--- src/rtl/uart_pkg.sv ---
// Shared types and constants for uart_rx_tx.
// Parity states exist only when UART_PARITY_EN is defined.
package uart_pkg;

  localparam int unsigned DATA_BITS = 8;

  typedef enum logic [2:0] {
    TX_IDLE,
    TX_START,
    TX_DATA,
`ifdef UART_PARITY_EN
    TX_PARITY,
`endif
    TX_STOP
  } txState_t;

  typedef enum logic [2:0] {
    RX_IDLE,
    RX_START,
    RX_DATA,
`ifdef UART_PARITY_EN
    RX_PARITY,
`endif
    RX_STOP,
    RX_FINISH,
    RX_BREAK
  } rxState_t;

  function automatic int unsigned clks_per_bit(input int unsigned sys_clock,
                                               input int unsigned baud);
    return sys_clock / baud;
  endfunction

  function automatic int unsigned cnt_width(input int unsigned clksPerBit);
    return $clog2(clksPerBit * DATA_BITS);
  endfunction

  // 12 bits at the default 50 MHz / 115200 configuration.
  localparam int unsigned CNT_W = cnt_width(clks_per_bit(50_000_000, 115_200));

endpackage

--- src/rtl/uart_sync2.sv ---
// Two-flop synchronizer for the asynchronous serial input; resets to line-idle (1).
module uart_sync2 (
  input  logic clk,
  input  logic resetN,
  input  logic d,
  output logic q
);

  logic meta;

  always_ff @(posedge clk) begin
    if (!resetN) begin
      meta <= 1'b1;
      q    <= 1'b1;
    end else begin
      meta <= d;
      q    <= meta;
    end
  end

endmodule

--- src/rtl/uart_rx_tx.sv ---
// Full-duplex 8N1 UART (TX and RX FSMs sharing one baud configuration).
// Define UART_PARITY_EN to insert/check an even parity bit (8E1).
module uart_rx_tx
  import uart_pkg::*;
#(
  parameter int unsigned SYS_CLOCK     = 50_000_000,
  parameter int unsigned UART_BAUDRATE = 115_200
) (
  input  logic       i_SysClock,
  input  logic       i_ResetN,
  input  logic       i_TxValid,
  input  logic [7:0] i_TxByte,
  output logic       o_TxSerial,
  output logic       o_TxDone,
  input  logic       i_RxValid,
  input  logic       i_RxSerial,
  output logic [7:0] o_RxByte,
  output logic       o_RxDone
);

  localparam int unsigned CLKS_PER_BIT = clks_per_bit(SYS_CLOCK, UART_BAUDRATE);
  localparam int unsigned HALF_BIT     = CLKS_PER_BIT / 2;
  // Never narrower than the default width; grows for slower line rates.
  localparam int unsigned CW = (cnt_width(CLKS_PER_BIT) > CNT_W) ? cnt_width(CLKS_PER_BIT) : CNT_W;
  localparam int unsigned BW = $clog2(DATA_BITS);

  localparam logic [CW-1:0] BIT_LAST     = CW'(CLKS_PER_BIT - 1);
  localparam logic [CW-1:0] DONE_AT      = CW'(CLKS_PER_BIT - 2);
  localparam logic [CW-1:0] HALF_LAST    = CW'(HALF_BIT - 1);
  localparam logic [BW-1:0] BIT_IDX_LAST = BW'(DATA_BITS - 1);

  txState_t               txState;
  logic [CW-1:0]          txCnt;
  logic [BW-1:0]          txBit;
  logic [DATA_BITS-1:0]   txData;
  logic                   txArmed;

  rxState_t               rxState;
  logic [CW-1:0]          rxCnt;
  logic [BW-1:0]          rxBit;
  logic [DATA_BITS-1:0]   rxShift;
  logic                   rxSync;
`ifdef UART_PARITY_EN
  logic                   rxParErr;
`endif

  uart_sync2 rxSyncInst (
    .clk    (i_SysClock),
    .resetN (i_ResetN),
    .d      (i_RxSerial),
    .q      (rxSync)
  );

  always_ff @(posedge i_SysClock) begin
    if (!i_ResetN) begin
      txState    <= TX_IDLE;
      txCnt      <= '0;
      txBit      <= '0;
      txData     <= '0;
      txArmed    <= 1'b1;
      o_TxSerial <= 1'b1;
      o_TxDone   <= 1'b0;
    end else begin
      o_TxDone <= 1'b0;
      // Re-arming only on a sampled low keeps a held request to one frame.
      if (!i_TxValid) txArmed <= 1'b1;
      case (txState)
        TX_IDLE: begin
          o_TxSerial <= 1'b1;
          txCnt      <= '0;
          txBit      <= '0;
          if (i_TxValid && txArmed) begin
            txData     <= i_TxByte;
            txArmed    <= 1'b0;
            o_TxSerial <= 1'b0;
            txState    <= TX_START;
          end
        end
        TX_START: begin
          if (txCnt == BIT_LAST) begin
            txCnt      <= '0;
            o_TxSerial <= txData[0];
            txState    <= TX_DATA;
          end else begin
            txCnt <= txCnt + 1'b1;
          end
        end
        TX_DATA: begin
          if (txCnt == BIT_LAST) begin
            txCnt <= '0;
            if (txBit == BIT_IDX_LAST) begin
`ifdef UART_PARITY_EN
              o_TxSerial <= ^txData;
              txState    <= TX_PARITY;
`else
              o_TxSerial <= 1'b1;
              txState    <= TX_STOP;
`endif
            end else begin
              txBit      <= txBit + 1'b1;
              o_TxSerial <= txData[txBit + 1'b1];
            end
          end else begin
            txCnt <= txCnt + 1'b1;
          end
        end
`ifdef UART_PARITY_EN
        TX_PARITY: begin
          if (txCnt == BIT_LAST) begin
            txCnt      <= '0;
            o_TxSerial <= 1'b1;
            txState    <= TX_STOP;
          end else begin
            txCnt <= txCnt + 1'b1;
          end
        end
`endif
        TX_STOP: begin
          // Registered pulse: set one cycle early so it is high in the last stop cycle.
          if (txCnt == DONE_AT) o_TxDone <= 1'b1;
          if (txCnt == BIT_LAST) begin
            txCnt   <= '0;
            txState <= TX_IDLE;
          end else begin
            txCnt <= txCnt + 1'b1;
          end
        end
        default: txState <= TX_IDLE;
      endcase
    end
  end

  always_ff @(posedge i_SysClock) begin
    if (!i_ResetN) begin
      rxState  <= RX_IDLE;
      rxCnt    <= '0;
      rxBit    <= '0;
      rxShift  <= '0;
      o_RxByte <= '0;
      o_RxDone <= 1'b0;
`ifdef UART_PARITY_EN
      rxParErr <= 1'b0;
`endif
    end else begin
      o_RxDone <= 1'b0;
      if (i_RxValid) begin
        rxState  <= RX_IDLE;
        rxCnt    <= '0;
        rxBit    <= '0;
        o_RxByte <= '0;
      end else begin
        case (rxState)
          RX_IDLE: begin
            rxCnt <= '0;
            rxBit <= '0;
            if (!rxSync) rxState <= RX_START;
          end
          RX_START: begin
            if (rxCnt == HALF_LAST) begin
              rxCnt   <= '0;
              rxState <= rxSync ? RX_IDLE : RX_DATA;
            end else begin
              rxCnt <= rxCnt + 1'b1;
            end
          end
          RX_DATA: begin
            if (rxCnt == BIT_LAST) begin
              rxCnt          <= '0;
              rxShift[rxBit] <= rxSync;
              if (rxBit == BIT_IDX_LAST) begin
`ifdef UART_PARITY_EN
                rxState <= RX_PARITY;
`else
                rxState <= RX_STOP;
`endif
              end else begin
                rxBit <= rxBit + 1'b1;
              end
            end else begin
              rxCnt <= rxCnt + 1'b1;
            end
          end
`ifdef UART_PARITY_EN
          RX_PARITY: begin
            if (rxCnt == BIT_LAST) begin
              rxCnt    <= '0;
              rxParErr <= rxSync != ^rxShift;
              rxState  <= RX_STOP;
            end else begin
              rxCnt <= rxCnt + 1'b1;
            end
          end
`endif
          RX_STOP: begin
            if (rxCnt == BIT_LAST) begin
              rxCnt   <= '0;
              rxState <= rxSync ? RX_FINISH : RX_BREAK;
            end else begin
              rxCnt <= rxCnt + 1'b1;
            end
          end
          RX_FINISH: begin
            if (rxCnt == HALF_LAST) begin
              rxCnt   <= '0;
              rxState <= RX_IDLE;
`ifdef UART_PARITY_EN
              if (!rxParErr) begin
`else
              begin
`endif
                o_RxByte <= rxShift;
                o_RxDone <= 1'b1;
              end
            end else begin
              rxCnt <= rxCnt + 1'b1;
            end
          end
          RX_BREAK: begin
            // Framing error: byte discarded, resync only once the line is idle again.
            if (rxSync) rxState <= RX_IDLE;
          end
          default: rxState <= RX_IDLE;
        endcase
      end
    end
  end

endmodule

--- config.mk ---
export PLATFORM = asap7
export DESIGN_NAME = uart_rx_tx
export DESIGN_NICKNAME = d
export VERILOG_FILES = /design/src/rtl/uart_pkg.sv /design/src/rtl/uart_sync2.sv /design/src/rtl/uart_rx_tx.sv
export SDC_FILE = /design/constraint.sdc
export NUM_CORES = 1
export LEC_CHECK = 0
export ABC_AREA = 1
export BUFFER_PORTS_ARGS = -buffer_cell BUFx2_ASAP7_75t_R
export CAP_MARGIN = 25
export CORE_UTILIZATION = 30
export CORNER = BC
export DETAILED_ROUTE_END_ITERATION = 10
export GPL_TIMING_DRIVEN = 0
export MAX_ROUTING_LAYER = M5
export PLACE_DENSITY = 0.48
export SLEW_MARGIN = 20
export SYNTH_ARGS = -nofsm -noshare
export SYNTH_HDL_FRONTEND = slang
export SYNTH_SLANG_ARGS = --single-unit
--- constraint.sdc ---
# times in ps, capacitances in fF
create_clock -name i_SysClock -period 204 [get_ports i_SysClock]
set_input_delay 40.8 -clock i_SysClock [delete_from_list [all_inputs] [get_ports i_SysClock]]
set_output_delay 40.8 -clock i_SysClock [all_outputs]
set_load 2 [all_outputs]
==> flow_summary.json, run 1 <==
{
  "clk_latency_ps": 48,
  "final_common_cell": "INVx1",
  "cp_cell_sequence": "INVx3 > NOR2x2 > NAND2x2 > INVx2 > OAI21x1 > INVx1 > NOR2x1 > AND2x2 > OA21x2",
  "dp_hpwl_um": 696,
  "cp-end-kind": "flip-flop",
  "drt-m2-wl_um": 401,
  "m3_wirelength_um": 436,
  "final_cells": 580,
  "intPower_uw": 834,
  "clock_path_buffers": 2,
  "setup_slack_ps": 7.65,
  "nets": 490,
  "async_flop_share_pct": 0,
  "powerDensity_nw_per_um2": 19200,
  "reg2reg_to": "rxBit[2]",
  "finalWirelength_um": 902,
  "htree_levels": 3,
  "pre_cts_ws_ps": -7.55,
  "relSlewSlack_pct": 74.1,
  "skew_ps": 3.30,
  "ant_nets": 0,
  "rsz0062_at_grt": "yes",
  "tightest_slew_ps": 82.9,
  "max_freq_ghz": 5.09,
  "drc": 0,
  "clockPowerShare_pct": 38.6,
  "worstPathMaxFanout": 6,
  "p_leak_uw": 0.0378,
  "drv_slew": 0,
  "vias_per_cell": 5.90,
  "yosys_warnings": 1,
  "grtUsageTotal_pct": 6.61,
  "r2r_slack_ps": 8,
  "synthCells": 439,
  "m4_wirelength_um": 44,
  "cts_buffers": 9,
  "cp_top_family": "simple AND/OR/NAND/NOR gates",
  "seqPwrFrac_pct": 44.9,
  "gr-total-overflow": 0,
  "drv_cap": 0,
  "gp_routability_congestion": 0.565,
  "ys_ff_latch": 65,
  "drive_gt1_share_pct": 25.7,
  "synth_xor_xnor_area_share_pct": 1.50,
  "hold_path_depth": 2,
  "start_util_pct": 30.4,
  "period_minus_slack_ps": 196,
  "ir_worst_vdd_v": 0.00441,
  "synth.cell_area_um2": 53.6,
  "ys_seq_area_share_pct": 35.3,
  "grt_pass1_vias": 3390,
  "synth_comb_area_leader": "simple AND/OR/NAND/NOR gates",
  "grt_first_pass_wirelength_um": 1520,
  "die_height_um": 15.4,
  "start_kind": "flip-flop",
  "cts_tree": "built",
  "final_cell_mix": "INVx1, DFFHQNx1, NAND2x1",
  "dieArea_um2": 236,
  "diodes": 0,
  "min_to": "rxSyncInst.meta",
  "numClockSinks": 65,
  "ioPinCount": 24,
  "die_w_um": 15.4,
  "firstDrtPassIters": 3,
  "critPathMaxStageDelay_ps": 51,
  "ys_types": 34,
  "drt_iter0_drc": 63,
  "hold_class": "primary input to flip-flop",
  "synth.avg_cell_area_um2": 0.122,
  "critical_path_buf_inv_count": 3,
  "hold_viol_final": 0,
  "num_vias": 3420,
  "synth-adder-area-share_pct": 0,
  "switching_share_pct": 28.6,
  "comb_power_share_pct": 16.6,
  "root_buffer": "BUFx4",
  "min-delay-start": "i_RxSerial",
  "grt_max_degree": 13,
  "crit_arrival_ps": 237,
  "status": "completed",
  "crit_type": "flip-flop to flip-flop",
  "setup_violations": 0,
  "fillers": 883,
  "critPathRequiredTime_ps": 244,
  "fin_crit_sh_pct": 96.2,
  "clkSlewWorstSetupHoldPaths_ps": 18,
  "p_switching_uw": 334,
  "synth-simple-area-share_pct": 36.2,
  "port_buffers": 22,
  "dp.cells": 559,
  "core_um2": 176,
  "synthesis.nets": 452,
  "synth_compound_area_share_pct": 18.3,
  "area_growth_pct": 13.4,
  "reg2reg_depth": 9,
  "synth_flop_cell": "DFFHQNx1",
  "row_count": 49,
  "critPathSlowestCell": "DFFHQNx2",
  "r2r-start": "rxState[2]",
  "routedWlPerCell_um": 1.56
}
[routing by layer]
metal | track usage [%] | share of wire, %
M7 | - | 0
M4 | 2.30 | 4.9
M3 | 9.93 | 48
M6 | - | 0
M5 | 1.19 | 2.1
M2 | 11.4 | 44
[cells by family after synthesis]
group	Yosys count
AOI/OAI and AO/OA	87
xor gates and xnor gates	5
buffers and inverters	90
DFF	65
and+or+nand+nor	192
[Yosys cell counts, types with 2 or more instances]
cell type	count	area share (%)
AO21x1	15	2.4
NOR2x2	3	0.82
OA21x2	9	1.7
OAI22x1	2	0.54
NAND2x1	54	8.8
AOI21x1	32	7.0
BUFx3	3	0.49
NAND2x2	2	0.54
INVx1	73	6.0
XOR2x2	4	1.2
NAND3x1	14	4.2
NOR3x2	2	1.1
BUFx6f	3	0.82
OR2x2	2	0.33
DFFHQNx1	65	35
OR4x1	20	3.8
NAND3x2	2	1.1
AND2x2	30	4.9
AND4x1	5	0.95
OA211x2	5	1.1
AND3x1	17	2.8
BUFx2	8	1.1
NOR2x1	37	6.0
INVx2	2	0.22
OAI21x1	21	4.6
[how the worst max path moves through the flow]
stage,startpoint,endpoint,cells past startpoint
floorplan,rxState[2],rxShift[3],9
global placement,rxState[2],rxShift[3],9
detailed placement,rxState[2],rxShift[3],9
CTS,rxState[0],rxCnt[11],7
global route,rxState[2],rxBit[2],9
finish,rxState[2],rxBit[2],9
[through the flow]
step | setup TNS [ps] | util (%) | total power (uW) | area [um^2] | hold WS (ps)
floorplan | 0 | - | 711 | 53.6 | 30.4
global placement | -50.5 | 32.9 | 736 | 58.1 | 30.9
detailed placement | -58.0 | 32.9 | 736 | 58.1 | 31.2
CTS | 0 | 34.2 | 1180 | 60.4 | 4.90
global route | -0.589 | 34.4 | 1200 | 60.8 | 2.57
finish | 0 | 34.4 | 1170 | 60.8 | 6.37
[flip-flops by register name (all words and copies together), names as in the netlist, 2 cells and up]
name,cells
rxCnt,12
txCnt,12
o_RxByte,8
rxShift,8
txData,8
rxBit,3
rxState,3
txBit,3
txState,2
[cell type report]
type,count,area [um^2],area share (%)
Tap cell,98,2.86,4.70
Clock inverter,4,0.350,0.576
Buffer,14,1.28,2.11
Timing Repair Buffer,27,2.04,3.36
Multi-Input combinational cell,284,30.1,49.5
Clock buffer,12,1.82,3.00
Sequential cell,65,19.0,31.2
Inverter,76,3.38,5.56
[power groups by stage]
stage               Sequential [uW]  Combinational (uW)  Clock, uW
global route                    524                 204        473
CTS                             524                 195        459
finish                          524                 194        450
detailed placement              542                 194          0
global placement                542                 194          0
floorplan                       540                 170          0
[timing repair]
action | CTS | global route
resized for setup | 1 | 2
setup buffers | 1 | 4
endpoints found under the setup margin | 10 | 8
pin swaps | 0 | 2
hold buffers | 0 | 0
endpoints found under the hold margin | 0 | 0
Power figures use the tool's default switching activity.
==> run 2, diff against run 1 <==
clock period = 220 ps   (was 204 ps; I/O delays follow)
==> flow_summary.json, run 2 (synthesis results as in run 1) <==
{
  "critical_path_buf_inv_count": 2,
  "clk_latency_ps": 48,
  "hold_class": "primary input to flip-flop",
  "firstDrtPassIters": 3,
  "grt_max_degree": 13,
  "grt_pass1_vias": 3383,
  "ir_worst_vdd_v": 0.00409,
  "tns_ps": 0,
  "crit_type": "flip-flop to flip-flop",
  "dp_hpwl_um": 696,
  "fillers": 877,
  "p_leak_uw": 0.0370,
  "ioPinCount": 24,
  "setup_violations": 0,
  "hold_viol_final": 0,
  "dieArea_um2": 236,
  "numClockSinks": 65,
  "cts_buffers": 9,
  "clkSlewWorstSetupHoldPaths_ps": 19,
  "post_dp_cell_area_um2": 58.1,
  "drv_cap": 0,
  "core_um2": 176,
  "gr-total-overflow": 0,
  "fin_crit_sh_pct": 95.0,
  "port_buffers": 22,
  "clock_path_buffers": 2,
  "critPathRequiredTime_ps": 258,
  "area_growth_pct": 12.4,
  "drc": 0,
  "ant_nets": 0,
  "num_vias": 3405,
  "status": "completed",
  "cts_tree": "built",
  "start_kind": "flip-flop",
  "critPathSlowestCell": "DFFHQNx2",
  "vias_per_cell": 5.92,
  "rsz0062_at_grt": "no",
  "cts_hold_buf": 0,
  "top_regs": "rxCnt (12), txCnt (12)",
  "max_freq_ghz": 4.79,
  "root_buffer": "BUFx4",
  "grtUsageTotal_pct": 6.61,
  "cp-end-kind": "flip-flop",
  "critPathMaxStageDelay_ps": 56,
  "postCtsSetupRepairBufs": 0,
  "grt_first_pass_wirelength_um": 1520,
  "row_count": 49,
  "period_minus_slack_ps": 209,
  "skew_ps": 3.43,
  "final_cell_area_um2": 60.3,
  "final_common_cell": "INVx1",
  "cp_cell_sequence": "INVx3 > NOR2x2 > NAND2x2 > INVx2 > NAND2x1 > NOR2x1 > NAND3x1 > OAI21x1 > AOI21x1",
  "worstPathMaxFanout": 6,
  "final_cell_mix": "INVx1, DFFHQNx1, NAND2x1",
  "tightest_slew_ps": 82.2,
  "die_height_um": 15.4,
  "powerDensity_nw_per_um2": 17900,
  "gp_routability_congestion": 0.565,
  "htree_levels": 3,
  "start_util_pct": 30.4,
  "die_w_um": 15.4,
  "drt_iter0_drc": 54,
  "cp_top_family": "simple AND/OR/NAND/NOR gates",
  "drv_slew": 0,
  "relSlewSlack_pct": 74.3,
  "diodes": 0,
  "crit_arrival_ps": 247,
  "finalWirelength_um": 900,
  "drive_gt1_share_pct": 24.5,
  "nets": 485,
  "routedWlPerCell_um": 1.57
}
==> run 2: report_power, final <==
group          switching, uW  total (uW)  leakage, uW  internal [uW]
logic                    109         179       0.0245           70.2
registers               13.4         485       0.0106            472
clock network            186         417      0.00186            231
==> run 2: layer usage <==
metal  part of all wire [%]  wire length, um  track usage [%]  vias up
M1                        -                -                -     1481
M2                       45              403             11.4     1831
M3                       48              433             9.93       75
M4                      4.8               43             2.30       18
M5                      2.2               20             1.19        0
M6                        0                0                -        0
M7                        0                0                -        -
==> run 2: repair_timing <==
action,in CTS,in global routing
resized for setup,0,1
endpoints found under the hold margin,0,0
endpoints found under the setup margin,0,2
==> run 2: through the flow <==
step | power, uW | hold WS [ps] | utilization (%) | worst slack [ps] | instances
6_report | 1080 | 9.64 | 34.2 | 11.0 | 575
5_1_grt | 1110 | 5.77 | 34.2 | 1.96 | 575
3_3_place_gp | 682 | 30.9 | 32.9 | 8.59 | 559
3_5_place_dp | 683 | 31.2 | 32.9 | 7.89 | 559
2_1_floorplan | 659 | 30.4 | - | 25.4 | 439
4_1_cts | 1090 | 8.10 | 34.1 | 8.82 | 575
==> run 2: worst paths after layout <==
path         cells after the start               to  slack (ps)       startpoint
max                              9       rxShift[3]          11       rxState[2]
min                              2  rxSyncInst.meta          10       i_RxSerial
max reg2reg                      9       rxShift[3]          11       rxState[2]
min reg2reg                      1     rxSyncInst.q          32  rxSyncInst.meta
==> run 2: final cells by class <==
| type | count | area (um^2) | area share, % |
|---|---|---|---|
| multi-input combinational | 284 | 30.0 | 49.8 |
| sequential | 65 | 19.0 | 31.5 |
| inverter | 76 | 3.38 | 5.61 |
| tap | 98 | 2.86 | 4.74 |
| clock buffer | 12 | 1.82 | 3.02 |
| timing repair buffer | 22 | 1.60 | 2.66 |
| buffer | 14 | 1.28 | 2.13 |
| clock inverter | 4 | 0.350 | 0.581 |
